$ cat config.mk
export PLATFORM = ihp-sg13g2
export DESIGN_NAME = seq_divider16
export DESIGN_NICKNAME = d
export VERILOG_FILES = /design/src/rtl/seq_divider16.sv
export SDC_FILE = /design/constraint.sdc
export NUM_CORES = 1
export LEC_CHECK = 0
export BUFFER_PORTS_ARGS = -buffer_cell sg13g2_buf_2
export CAP_MARGIN = 5
export CORE_ASPECT_RATIO = 0.75
export CORE_MARGIN = 20
export CORE_UTILIZATION = 55
export CTS_BUF_LIST = sg13g2_buf_16
export CTS_CLUSTER_DIAMETER = 150
export DETAILED_ROUTE_END_ITERATION = 6
export GPL_TIMING_DRIVEN = 0
export PLACE_DENSITY = 0.77
export SYNTH_ARGS = -nofsm -noshare
export SYNTH_HDL_FRONTEND = slang
export SYNTH_SLANG_ARGS = --single-unit
$ cat constraint.sdc
create_clock -name clk -period 2.4 [get_ports clk]
set_input_delay 0.48 -clock clk [delete_from_list [all_inputs] [get_ports clk]]
set_output_delay 0.48 -clock clk [all_outputs]
set_load 0.005 [all_outputs]
$ cat src/rtl/seq_divider16.sv
// Iterative restoring divider: one quotient bit per cycle through a start/done handshake.
// Optional signed support is compiled in with `define DIV_SIGNED_EN (adds the signed_op port).
module seq_divider16 #(
  parameter int WIDTH = 16,
  parameter int CNT_W = 5
) (
  input  logic             clk,
  input  logic             rst_n,
  input  logic             start,
  input  logic [WIDTH-1:0] dividend,
  input  logic [WIDTH-1:0] divisor,
`ifdef DIV_SIGNED_EN
  input  logic             signed_op,
`endif
  output logic             busy,
  output logic             done,
  output logic [WIDTH-1:0] quotient,
  output logic [WIDTH-1:0] remainder,
  output logic             div_by_zero
);

  typedef enum logic [1:0] {S_IDLE, S_CALC, S_ZERO, S_DONE} state_t;

  state_t           r_state;
  state_t           w_state_next;
  logic [CNT_W-1:0] r_cnt;
  logic [WIDTH-1:0] r_rem;
  logic [WIDTH-1:0] r_q;
  logic [WIDTH-1:0] r_div;
  logic [WIDTH-1:0] r_dvd_orig;
  logic             r_neg_q;
  logic             r_neg_r;
  logic [WIDTH-1:0] r_quotient;
  logic [WIDTH-1:0] r_remainder;
  logic             r_dbz;

  logic             w_signed;
  logic             w_accept;
  logic             w_last;
  logic             w_dvd_neg;
  logic             w_dvs_neg;
  logic [WIDTH-1:0] w_mag_dvd;
  logic [WIDTH-1:0] w_mag_dvs;
  logic [WIDTH:0]   w_trial;
  logic             w_ge;
  logic [WIDTH-1:0] w_r_step;
  logic [WIDTH-1:0] w_q_step;
  logic [WIDTH-1:0] w_q_fix;
  logic [WIDTH-1:0] w_r_fix;

`ifdef DIV_SIGNED_EN
  assign w_signed = signed_op;
`else
  assign w_signed = 1'b0;
`endif

  assign w_accept  = start && ((r_state == S_IDLE) || (r_state == S_DONE));
  assign w_last    = (r_cnt == CNT_W'(WIDTH - 1));

  // Signed operands are divided as magnitudes; signs are reapplied when results are written.
  assign w_dvd_neg = w_signed & dividend[WIDTH-1];
  assign w_dvs_neg = w_signed & divisor[WIDTH-1];
  assign w_mag_dvd = w_dvd_neg ? ({WIDTH{1'b0}} - dividend) : dividend;
  assign w_mag_dvs = w_dvs_neg ? ({WIDTH{1'b0}} - divisor) : divisor;

  // Trial subtract keeps the shifted-out remainder bit so divisors with the msb set still work.
  assign w_trial   = {r_rem, r_q[WIDTH-1]} - {1'b0, r_div};
  assign w_ge      = ~w_trial[WIDTH];
  assign w_r_step  = w_ge ? w_trial[WIDTH-1:0] : {r_rem[WIDTH-2:0], r_q[WIDTH-1]};
  assign w_q_step  = {r_q[WIDTH-2:0], w_ge};
  assign w_q_fix   = r_neg_q ? ({WIDTH{1'b0}} - w_q_step) : w_q_step;
  assign w_r_fix   = r_neg_r ? ({WIDTH{1'b0}} - w_r_step) : w_r_step;

  always_ff @(posedge clk) begin
    if (!rst_n) begin
      r_state <= S_IDLE;
    end else begin
      r_state <= w_state_next;
    end
  end

  always_comb begin
    w_state_next = r_state;
    busy         = 1'b0;
    done         = 1'b0;
    case (r_state)
      S_IDLE: begin
        if (w_accept) w_state_next = (divisor == '0) ? S_ZERO : S_CALC;
      end
      S_CALC: begin
        busy = 1'b1;
        if (w_last) w_state_next = S_DONE;
      end
      S_ZERO: begin
        busy         = 1'b1;
        w_state_next = S_DONE;
      end
      S_DONE: begin
        done = 1'b1;
        if (w_accept) w_state_next = (divisor == '0) ? S_ZERO : S_CALC;
        else          w_state_next = S_IDLE;
      end
      default: w_state_next = S_IDLE;
    endcase
  end

  always_ff @(posedge clk) begin
    if (!rst_n) begin
      r_cnt       <= '0;
      r_rem       <= '0;
      r_q         <= '0;
      r_div       <= '0;
      r_dvd_orig  <= '0;
      r_neg_q     <= 1'b0;
      r_neg_r     <= 1'b0;
      r_quotient  <= '0;
      r_remainder <= '0;
      r_dbz       <= 1'b0;
    end else if (w_accept) begin
      r_cnt      <= '0;
      r_rem      <= '0;
      r_q        <= w_mag_dvd;
      r_div      <= w_mag_dvs;
      r_dvd_orig <= dividend;
      r_neg_q    <= w_dvd_neg ^ w_dvs_neg;
      r_neg_r    <= w_dvd_neg;
      r_dbz      <= 1'b0;
    end else if (r_state == S_CALC) begin
      r_cnt <= r_cnt + 1'b1;
      r_rem <= w_r_step;
      r_q   <= w_q_step;
      if (w_last) begin
        r_quotient  <= w_q_fix;
        r_remainder <= w_r_fix;
      end
    end else if (r_state == S_ZERO) begin
      r_quotient  <= '1;
      r_remainder <= r_dvd_orig;
      r_dbz       <= 1'b1;
    end
  end

  assign quotient    = r_quotient;
  assign remainder   = r_remainder;
  assign div_by_zero = r_dbz;

endmodule
# == Yosys cells after proc, flatten, opt, wreduce, memory -nomap -nowiden ==
# Index checks and enable logic that the tools add are counted.
# word_totals
reg_bits,104
latchBits,0
mem_bits_rw,0
romBits,0
input_bits,35
output_inout_bits,35
word_cells,48
mem_count,0
# classes
add_sub_neg,2
mul,0
n_div,0
magnitude_cmp,0
n_eq_ne,6
n_shift,0
muxes,16
bitwise_logic,4
n_reduce_logical,11
# op_table
op,n
two-way mux 16 bit,9
subtractor 17 x 16 -> 17 bit,1
logical NOT 16 bit,1
two-way mux 2 bit,4
one-hot mux 2 bit (4 select lines),1
"adder 5 x 1 -> 5 bit, second input constant",1
"equality test 5 x 4 -> 1 bit, second input constant",1
"equality test 2 bit, second input constant",2
"inequality test 2 bit, second input constant",2
inverter 1 bit,4
AND reduction 2 bit,2
nonzero test 2 bit,2
OR reduction 2 bit,2
AND reduction 3 bit,1
"equality test 2 x 1 -> 1 bit, second input constant",1
logical NOT 2 bit,1
two-way mux 1 bit,2
logical AND 1 bit,1
logical OR 1 bit,1

# == Depth between registers and ports, before layout ==
# Gate-level depths: netlist of run 1.
# logic_depth
ltp_word,5
mapped_depth,13
depth_no_buf,9

# == Worst setup path after synthesis of run 1 ==
# No wires, ideal clock.
# synth_timing
kind,register to register
start,register r_q[15]
end,register r_remainder[13] (netlist: remainder[13])
setup_time_ns,0.118
arrival_time_ns,1.602
required_time_ns,2.282
slack_ns,0.680
stages_incl_launch_ff,12
n_path_buf,2
synth_period_minus_slack_ns,1.720
cell_sequence,dfrbpq_1 buf_8 nand3b_1 nand3_1 nand4_1 a221oi_1 buf_2 o21ai_1 and4_1 or3_1 a221oi_1 and3_1
# synth_between
elab_chain_cells,4
# synth_lines
item,line_no,source
start: declaration,28,logic [WIDTH-1:0] r_q;
start signal: assignment,122,r_q <= w_mag_dvd;
start signal: assignment,131,r_q <= w_q_step;
subtractor 17 x 16 -> 17 bit,67,"assign w_trial = {r_rem, r_q[WIDTH-1]} - {1'b0, r_div};"
two-way mux 16 bit,69,"assign w_r_step = w_ge ? w_trial[WIDTH-1:0] : {r_rem[WIDTH-2:0], r_q[WIDTH-1]};"
two-way mux 16 bit,132,if (w_last) begin
two-way mux 16 bit,128,end else if (r_state == S_CALC) begin
end signal: assignment,134,r_remainder <= w_r_fix;
end signal: assignment,138,r_remainder <= r_dvd_orig;
end: declaration,34,logic [WIDTH-1:0] r_remainder;
# No other way between the ends. The select of a mux whose other input is x is not followed.
# A chain may end at the register's enable or synchronous reset.

# == Final worst setup path of run 1 ==
# layout_timing
start,register r_rem[9]
end,register r_remainder[10] (netlist: remainder[10])
# layout_between
elab_chain_cells,4
# layout_lines
item,line_no,source
start: declaration,27,logic [WIDTH-1:0] r_rem;
start signal: assignment,130,r_rem <= w_r_step;
subtractor 17 x 16 -> 17 bit,67,
two-way mux 16 bit *,69,
two-way mux 16 bit *,132,
two-way mux 16 bit *,128,
# Every way passes the cells marked *; elsewhere a longest branch is shown, timed or not. The select of a mux whose other input is x is not followed.

==> results of run 1 <==
## state kept, by name, indices dropped and copies added (netlist names)
name         flops
r_state          2
r_dvd_orig      16
r_cnt            5
remainder       16
r_q             16
r_rem           16
quotient        16
r_div           16
div_by_zero      1
## final cells by class
cell class	count	area share (%)
Multi-Input combinational cell	529	38.9
Sequential cell	104	37.8
Timing Repair Buffer	118	7.40
Clock buffer	17	5.72
Tie cell	104	5.60
Buffer	59	3.53
Inverter	18	0.727
Clock inverter	8	0.323
## worst paths after layout
check	slack (ns)	cells after the start	to	start
worst max-delay path	0.1	15	remainder[10]$_SDFFE_PN0P_	r_rem[9]$_SDFFE_PP0P_
worst min-delay path	0.31	2	r_dvd_orig[10]$_SDFFE_PN0P_	r_dvd_orig[10]$_SDFFE_PN0P_
worst min register to register	0.31	2	r_dvd_orig[10]$_SDFFE_PN0P_	r_dvd_orig[10]$_SDFFE_PN0P_
worst max register to register	0.1	15	remainder[10]$_SDFFE_PN0P_	r_rem[9]$_SDFFE_PP0P_
## logic make-up after synthesis
family / after synthesis / share of synthesized area (%)
AOI/OAI and AO/OA: 188 / 17.3
xor gates and xnor gates: 28 / 3.73
buffers and inverters: 77 / 5.26
DFF: 104 / 46.7
muxes: 21 / 3.49
other: 1 / 0.0666
and+or+nand+nor: 292 / 23.4
## routing by layer
metal / track usage [%] / part of all wire [%] / vias to the layer above
Metal1: - / - / 2952
Metal2: 26.2 / 47 / 2753
Metal3: 18.4 / 47 / 273
Metal4: 0.411 / 5.7 / 5
Metal5: 0 / 0.21 / -
## power by group through the flow
stage | registers (mW) | clock network (mW) | logic, mW
finish | 2.47 | 1.56 | 0.722
global route | 2.48 | 1.64 | 0.778
CTS | 2.47 | 1.57 | 0.674
detailed placement | 2.49 | 0 | 0.664
global placement | 2.49 | 0 | 0.614
floorplan | 2.48 | 0 | 0.470
## cell usage after synthesis (9+ instances only)
library cell / count / area, µm²
nand3_1: 23 / 209
nand4_1: 21 / 229
xor2_1: 11 / 160
o21ai_1: 82 / 744
nand2b_1: 20 / 181
nor2_1: 50 / 363
nand2_1: 77 / 559
nor2b_1: 28 / 254
buf_2: 9 / 81.6
and2_1: 29 / 263
dfrbpq_1: 104 / 5090
buf_1: 47 / 341
a21o_1: 9 / 114
nor3_1: 12 / 109
mux2_1: 21 / 381
a221oi_1: 25 / 363
xnor2_1: 17 / 247
inv_1: 18 / 98.0
a21oi_1: 65 / 590
## stage by stage
step	hold WS [ns]	instance area, µm²	cells	utilization, %	setup slack (ns)
after detailed placement	0.300	12600	925	66.2	0.0206
after global placement	0.288	12300	882	64.5	0.347
after CTS	0.307	13400	951	70.5	0.0128
after floorplan	0.278	11700	814	-	0.680
after global routing	0.336	13500	957	70.9	-0.0245
final	0.307	13500	957	70.9	0.0971
## worst max-delay path, stage by stage, from the launching register on
cell	delay [ns]
dfrbpq_1	0.17
buf_1	0.10
buf_1	0.18
nand2b_1	0.14
o21ai_1	0.11
o21ai_1	0.18
nand4_1	0.14
a22oi_1	0.14
or3_1	0.12
buf_2	0.12
buf_4	0.12
buf_1	0.18
a21o_1	0.17
xnor2_1	0.12
buf_4	0.13
o21ai_1	0.06
## what timing repair did
| item | in CTS | in global routing |
|---|---|---|
| resized for setup | 0 | 6 |
| setup endpoints to repair | 1 | 18 |
| pin swaps | 1 | 5 |
| setup buffers | 1 | 6 |
==> impl_metrics.yaml, run 1 <==
clocking:
  hold_buffers: 0
  clk_latency_ns: 0.22
  cts_buffers: 17
  clockRootBuffer: "buf_16"
  cts_tree: "done"
  cts_max_level: 4
  clkTransAtPathRegs_ns: 0.03
  cts_sinks: 104
  cts_buffer_depth: 2
sta:
  min_period_over_period_pct: 96.0
  drv_fanout: 1
  max_slew_margin_pct: 85.1
  finClkSkew_ns: 0.0116
  finalSetupViolations: 0
  drv_slew: 0
  min_period_ns: 2.30
  tightest_slew_ns: 0.375
  fmax_ghz: 0.434
  tns_ns: 0
  hold_violations: 0
yosys:
  syn_area_um2: 10900
  synthFlopType: "dfrbpq_1"
  syn_avg_cell_area_um2: 15.3
  yosysSeqAreaShare_pct: 46.7
  yosysUniqueCellTypes: 30
  ys_warn_count: 1
  synth-seq-cells: 104
  synth_cells: 711
pwr:
  power.share.switching_pct: 21.1
  pwr-share-comb_pct: 15.2
  max-vdd-ir-drop_mv: 7.26
  pwr-share-clk_pct: 32.8
  power.leakage_nw: 425
  p_int_mw: 3.76
  power.total_mw: 4.76
  seqPwrFrac_pct: 52.0
  p_switching_mw: 1.00
  power.density_nw_per_um2: 353
route:
  wl_mm: 27.1
  wl_metal3_mm: 12.6
  drtAntennaViolNets: 0
  wl_metal2_mm: 12.9
  wire_per_inst_um: 28.3
  wl_metal4_mm: 1.54
  drt_iter0_markers: 396
  via_count: 5983
  dr.pass1.iters: 5
  drt_drc_violations_left: 0
  viasPerCell: 6.25
floorplan:
  die_w_um: 203
  rows: 31
  ios: 70
  tap_cells: 0
  dieArea_um2: 32800
  die_h_um: 162
  start_util_pct: 57.3
  core-area_um2: 19000
final_layout:
  syn_to_final_growth_pct: 23.7
  n_fill_cell: 891
  antenna_cells: 0
  final_cell_mix: "dfrbpq_1, tiehi, buf_1"
  multi_input_area_um2: 5250
  drive_gt1_share_pct: 11.0
  seqCellArea_um2: 5090
  num-nets-final: 986
worst_setup_path:
  critPathLaunchType: "flop"
  cp-end-kind: "flop"
  critical_path_required_ns: 2.49
  worstPathArrival_ns: 2.40
  timing.critical_path.fanout_max: 8
  path_class: "reg -> reg"
worst_hold_path:
  min_path_type: "reg -> reg"
run_status:
  violations: "fanout limit"
  run_status: "finished, violations left"
placed_design:
  io_buffers: 68
  gp_congestion: 0.521
  dp_hpwl_mm: 21.9
global_routing:
  antenna_found_initial: 0
  grt.total_usage_pct: 11.0
  grt_pass1_vias: 5998
  grt_pass1_wl_mm: 41.5
  grt_max_degree: 17
  overflow: 0
flow_run:
  maxCapViolations: 0
Power figures use the tool's default switching activity.
==> run 2, diff against run 1 <==
ABC_AREA = 1   (was not set)
ABC_CLOCK_PERIOD_IN_PS = 2400   (was not set)
PLACE_DENSITY = 0.78   (was 0.77)
==> impl_metrics.yaml, run 2 <==
sta:
  drv_fanout: 1
  finalSetupViolations: 0
  hold_ws_ns: 0.297
  hold_violations: 0
  max_slew_margin_pct: 88.1
  drv_slew: 0
  finClkSkew_ns: 0.00559
  tns_ns: 0
  min_period_ns: 2.30
  timing.final.ws_setup_ns: 0.0950
  tightest_slew_ns: 0.297
  min_period_over_period_pct: 96.0
  fmax_ghz: 0.434
worst_hold_path:
  min_path_type: "reg -> reg"
  worstHoldStart: "div_by_zero$_SDFFE_PP0P_"
  worstHoldPathCells: 2
  hold-path-endpoint: "div_by_zero$_SDFFE_PP0P_"
global_routing:
  metal3_usage_pct: 17.4
  use_metal4_pct: 0.435
  grt_pass1_vias: 5048
  grt.total_usage_pct: 10.3
  gr-usage-metal2_pct: 24.0
  grt_max_degree: 17
  antenna_found_initial: 0
  grt_pass1_wl_mm: 34.4
  overflow: 0
  busiest_layer: "Metal2"
route:
  drtAntennaViolNets: 0
  wire_per_inst_um: 26.1
  via_count: 5003
  drt_drc_violations_left: 0
  drt_iter0_markers: 364
  wl_mm: 22.6
  dr.pass1.iters: 4
  viasPerCell: 5.76
placed_design:
  dpl_worst_slack_ns: -0.0690
  gp_congestion: 0.505
  place_area_um2: 11300
  dp_hpwl_mm: 18.2
  io_buffers: 68
floorplan:
  rows: 29
  dieArea_um2: 29900
  die_h_um: 155
  ios: 70
  die_w_um: 193
  tap_cells: 0
  start_util_pct: 57.7
  core-area_um2: 16700
final_layout:
  final_util_pct: 72.6
  n_fill_cell: 778
  syn_to_final_growth_pct: 25.8
  final_common_cell: "tiehi"
  finalInstanceArea_um2: 12100
  antenna_cells: 0
  num-nets-final: 898
  drive_gt1_share_pct: 14.8
  final_cell_mix: "tiehi, dfrbpq_1, a21oi_1"
yosys:
  synth_top_cell_area_share_pct: 52.8
  syn_area_um2: 9660
  syn_avg_cell_area_um2: 15.2
  synth_cells: 634
  synthFlopType: "dfrbpq_1"
  yosysUniqueCellTypes: 25
  synth_top_cell_by_area: "dfrbpq_1"
  synth-seq-cells: 104
  synth_most_common_cell: "dfrbpq_1"
  yosysSeqAreaShare_pct: 52.8
  ys_top_cells_by_count: "dfrbpq_1, a21oi_1, inv_1"
  synth_area_leaders: "dfrbpq_1, a21oi_1, o21ai_1"
  ys_warn_count: 1
worst_setup_path:
  timing.critical_path.fanout_max: 8
  cp-end-kind: "flop"
  worstPathArrival_ns: 2.39
  crit-reg2reg-capture: "r_rem[14]$_SDFFE_PP0P_"
  r2r_slack_ns: 0.1
  path_class: "reg -> reg"
  timing.rr.start: "r_q[15]$_SDFFE_PN0P_"
  critical_path_required_ns: 2.48
  worstRegToRegCells: 27
  critPathLaunchType: "flop"
clocking:
  cts_max_level: 4
  cts_buffer_depth: 2
  cts_tree: "done"
  hold_buffers: 0
  clockRootBuffer: "buf_16"
  cts_sinks: 104
  cts_buffers: 17
  clkTransAtPathRegs_ns: 0.03
  clk_latency_ns: 0.22
run_status:
  violations: "fanout limit"
  run_status: "finished, violations left"
pwr:
  p_switching_mw: 1.16
  power.leakage_nw: 358
  seqPwrFrac_pct: 51.9
  power.density_nw_per_um2: 420
  max-vdd-ir-drop_mv: 9.82
  power.share.switching_pct: 22.7
  pwr-share-clk_pct: 30.2
  pwr-share-comb_pct: 17.9
  p_int_mw: 3.95
flow_run:
  maxCapViolations: 0
[run 2: changes by cell type in the layout (fill, tap and decap cells not counted), moves of 18 or more]
cell / delta
o21ai_1: -33
and2_1: -28
a21oi_1: +30
nand4_1: -20
nand3_1: +23
buf_1: -29
nand2_1: -18
mux2_1: -21
inv_1: +56
nand2_2: +24
[run 2: area by class of cell]
class	instances	area [µm²]	share of cell area, %
tie cells	104	755	6.21
inverters	77	425	3.49
repair buffers	107	913	7.51
clock inverters	8	43.5	0.358
multi-input cells	417	3850	31.7
plain buffers	35	294	2.42
clock buffers	17	771	6.35
flip-flops and latches	104	5100	42.0
[run 2: through the flow]
stage          total power [mW]  cells
2_1_floorplan              3.21    737
3_3_place_gp               3.44    805
3_5_place_dp               3.52    840
4_1_cts                    5.08    866
5_1_grt                    5.27    869
6_report                   5.10    869
[run 2: worst max path at each step]
stage                          startpoint                     end  slack, ns  cells after the start
global placement     r_q[15]$_SDFFE_PN0P_  r_rem[14]$_SDFFE_PP0P_       0.23                     26
detailed placement   r_q[15]$_SDFFE_PN0P_  r_rem[14]$_SDFFE_PP0P_      -0.07                     27
CTS                  r_q[15]$_SDFFE_PN0P_  r_rem[14]$_SDFFE_PP0P_       0.04                     26
global route        r_div[1]$_SDFFE_PN0P_   r_rem[5]$_SDFFE_PP0P_      -0.02                     25
floorplan           r_rem[1]$_SDFFE_PP0P_   r_rem[6]$_SDFFE_PP0P_       0.52                     24
finish               r_q[15]$_SDFFE_PN0P_  r_rem[14]$_SDFFE_PP0P_        0.1                     27
[run 2: critical path: stages, from the launching register on]
cell	delay, ns
dfrbpq_2	0.20
inv_2	0.05
nand2_2	0.05
a21oi_2	0.09
nor2b_2	0.07
nor2b_2	0.05
nand2_2	0.04
nand3_1	0.11
nand2_2	0.07
nand2_2	0.06
nand2_2	0.05
nand2_2	0.05
nand2_2	0.04
nand3_1	0.13
nand2_2	0.06
nand3_1	0.10
nand2_2	0.06
nand2_2	0.05
nand2_2	0.05
nand2_2	0.06
nand3_1	0.06
buf_8	0.10
nand2_2	0.08
buf_8	0.10
buf_4	0.11
nand2_2	0.04
nand3_1	0.13
a21oi_1	0.10
[run 2: routing by layer]
layer / routed length, µm / part of all wire, % / up-vias
Metal1: - / - / 2550
Metal2: 11000 / 49 / 2265
Metal3: 10600 / 47 / 186
Metal4: 1100 / 4.8 / 2
Metal5: 8 / 0.035 / -
[run 2: power by group through the flow]
stage	Clock (mW)	Sequential (mW)	Combinational, mW
floorplan	0	2.65	0.567
global placement	0	2.66	0.779
detailed placement	0	2.67	0.855
CTS	1.56	2.65	0.873
global route	1.62	2.66	0.995
finish	1.54	2.65	0.911
[run 2: kinds of logic (layout without fill, tap and decap cells)]
group	after synthesis	count (layout)	share of synthesized area (%)
xor+xnor	17	17	2.56
simple gates	227	227	19.8
flops	104	104	52.8
buf+inv	112	244	7.44
other cells	1	104	0.0752
compound gates	173	173	17.4
[run 2: timing repair]
action,CTS,global route
gates resized for setup,1,10
endpoints found under the setup margin,15,29
cloned,0,0
pin swaps,0,2
setup buffers,1,3
endpoints found under the hold margin,0,0
==> run 3, diff against run 2 <==
CELL_PAD_IN_SITES_DETAIL_PLACEMENT = 1   (was not set)
CELL_PAD_IN_SITES_GLOBAL_PLACEMENT = 1   (was not set)
CORE_ASPECT_RATIO = 1.5   (was 0.75)
CORE_UTILIZATION = 46   (was 55)
PLACE_DENSITY = not set   (was 0.78)
PLACE_DENSITY_LB_ADDON = 0.1   (was not set)
==> impl_metrics.yaml, run 3 (same netlist as run 2, synthesis figures left out) <==
run_status:
  run_status: "finished, violations left"
  violations: "fanout limit"
route:
  drt_drc_violations_left: 0
  drt_iter0_markers: 321
  wl_metal2_mm: 14.3
  wire_per_inst_um: 29.3
  wl_metal4_mm: 1.77
  via_count: 5107
  wl_mm: 25.6
  viasPerCell: 5.83
  drtAntennaViolNets: 0
  dr.pass1.iters: 4
  wl_metal3_mm: 9.53
global_routing:
  grt_pass1_wl_mm: 38.2
  antenna_found_initial: 0
  grt.total_usage_pct: 10.2
  grt_max_degree: 17
  grt_pass1_vias: 5181
  overflow: 0
sta:
  max_slew_margin_pct: 88.4
  timing.final.ws_setup_ns: 0.184
  tightest_slew_ns: 0.290
  fmax_ghz: 0.451
  finalSetupViolations: 0
  min_period_over_period_pct: 92.3
  min_period_ns: 2.22
  hold_violations: 0
  hold_ws_ns: 0.287
  drv_fanout: 1
  finClkSkew_ns: 0.0158
  drv_slew: 0
floorplan:
  rows: 46
  tap_cells: 0
  core-area_um2: 20500
  ios: 70
  die_w_um: 158
  die_h_um: 217
  dieArea_um2: 34400
  start_util_pct: 47.0
worst_setup_path:
  timing.rr.start: "r_rem[1]$_SDFFE_PP0P_"
  critical_path_required_ns: 2.48
  startpoint: "r_rem[1]$_SDFFE_PP0P_"
  path_class: "reg -> reg"
  critPathLaunchType: "flop"
  slowest_stage: "dfrbpq_2"
  worstPathArrival_ns: 2.30
  cp-end-kind: "flop"
  critPathMaxStageDelay_ns: 0.19
  path_delay_family: "simple AND/OR/NAND/NOR gates"
  timing.critical_path.buf_inv: 2
  timing.critical_path.fanout_max: 7
  crit_chain: "xnor2_1, nor2b_2, nor2b_2, nand2_2, nand3_1, nand2_2, nand2_2, nand2_2, nand2_2, nand2_2, nand3_1, nand2_2, nand3_1, nand2_2, nand2_2, nand2_2, nand2_2, nand3_1, buf_8, nand2_2, buf_2, nand2_1, nand3_1, a21oi_1"
  crit_top_cell: "nand2_2"
placed_design:
  dp.cells: 840
  io_buffers: 68
  gp_congestion: 0.531
  dpl_worst_slack_ns: -0.140
  dp_hpwl_mm: 21.2
clocking:
  clk_latency_ns: 0.22
  cts_tree: "done"
  cts_max_level: 4
  cts_buffer_depth: 2
  clkTransAtPathRegs_ns: 0.03
  clockRootBuffer: "buf_16"
  cts_buffers: 17
  cts_sinks: 104
pwr:
  p_int_mw: 3.98
  pwr-share-clk_pct: 29.9
  seqPwrFrac_pct: 51.4
  power.leakage_nw: 494
  power.share.switching_pct: 22.9
  p_switching_mw: 1.18
  power.density_nw_per_um2: 421
  pwr-share-comb_pct: 18.7
  max-vdd-ir-drop_mv: 11.9
final_layout:
  num-nets-final: 905
  drive_gt1_share_pct: 14.8
  syn_to_final_growth_pct: 26.8
  antenna_cells: 0
  stdcell_count: 876
  multi_input_area_um2: 3850
  n_fill_cell: 1431
  final_common_cell: "tiehi"
  seqCellArea_um2: 5100
  final_cell_mix: "tiehi, dfrbpq_1, a21oi_1"
flow_run:
  maxCapViolations: 0
worst_hold_path:
  min_path_type: "reg -> reg"
  worstHoldStart: "r_cnt[2]$_SDFFE_PP0P_"
[run 3: changes by cell type in the layout (fill, tap and decap cells not counted), sizes merged]
| cell | change |
|---|---|
| buf | +7 |
[run 3: power by group through the flow]
stage / Clock, mW / Sequential, mW / Combinational [mW]
CTS: 1.57 / 2.65 / 0.905
floorplan: 0 / 2.65 / 0.567
global placement: 0 / 2.67 / 0.811
detailed placement: 0 / 2.67 / 0.888
global route: 1.64 / 2.66 / 1.07
finish: 1.54 / 2.65 / 0.963
[run 3: timing repair]
item	CTS	global route
hold buffers	0	0
cloned	0	0
setup buffers	2	9
pin swaps	2	5
setup endpoints to repair	17	29
gates resized for setup	2	14
[run 3: stage by stage]
step / area [µm²] / total power [mW] / utilization, % / TNS (ns)
2_1_floorplan: 10400 / 3.21 / - / 0
3_3_place_gp: 11000 / 3.48 / 53.7 / 0
3_5_place_dp: 11300 / 3.56 / 54.9 / -1.58
4_1_cts: 12100 / 5.12 / 59.0 / 0
5_1_grt: 12200 / 5.38 / 59.7 / -0.611
6_report: 12200 / 5.16 / 59.7 / 0
[run 3: cell type report]
type,count,area share (%)
clock inverter,8,0.356
tie,104,6.16
multi-input combinational,417,31.4
buffer,35,2.40
inverter,77,3.47
timing repair buffer,114,8.24
clock buffer,17,6.30
sequential,104,41.7
[run 3: tightest hold or removal path: cells and delay by family, from the launching register on]
family	cells	cell delay (ns)
AOI/OAI and AO/OA	1	0.05
DFF	1	0.17
and+or+nand+nor	1	0.03
[run 3: final timing paths]
path                            slack, ns               endpoint  depth (start not counted)
worst max-delay path                 0.18  r_rem[4]$_SDFFE_PP0P_                         24
worst min-delay path                 0.29  r_cnt[2]$_SDFFE_PP0P_                          2
worst max register to register       0.18  r_rem[4]$_SDFFE_PP0P_                         24
worst min register to register       0.29  r_cnt[2]$_SDFFE_PP0P_                          2
[run 3: routing by layer]
metal   GRT usage [%]  part of all wire (%)
Metal4          0.295                   6.9
Metal2           28.5                    56
Metal3           13.4                    37
Metal5              0                     0
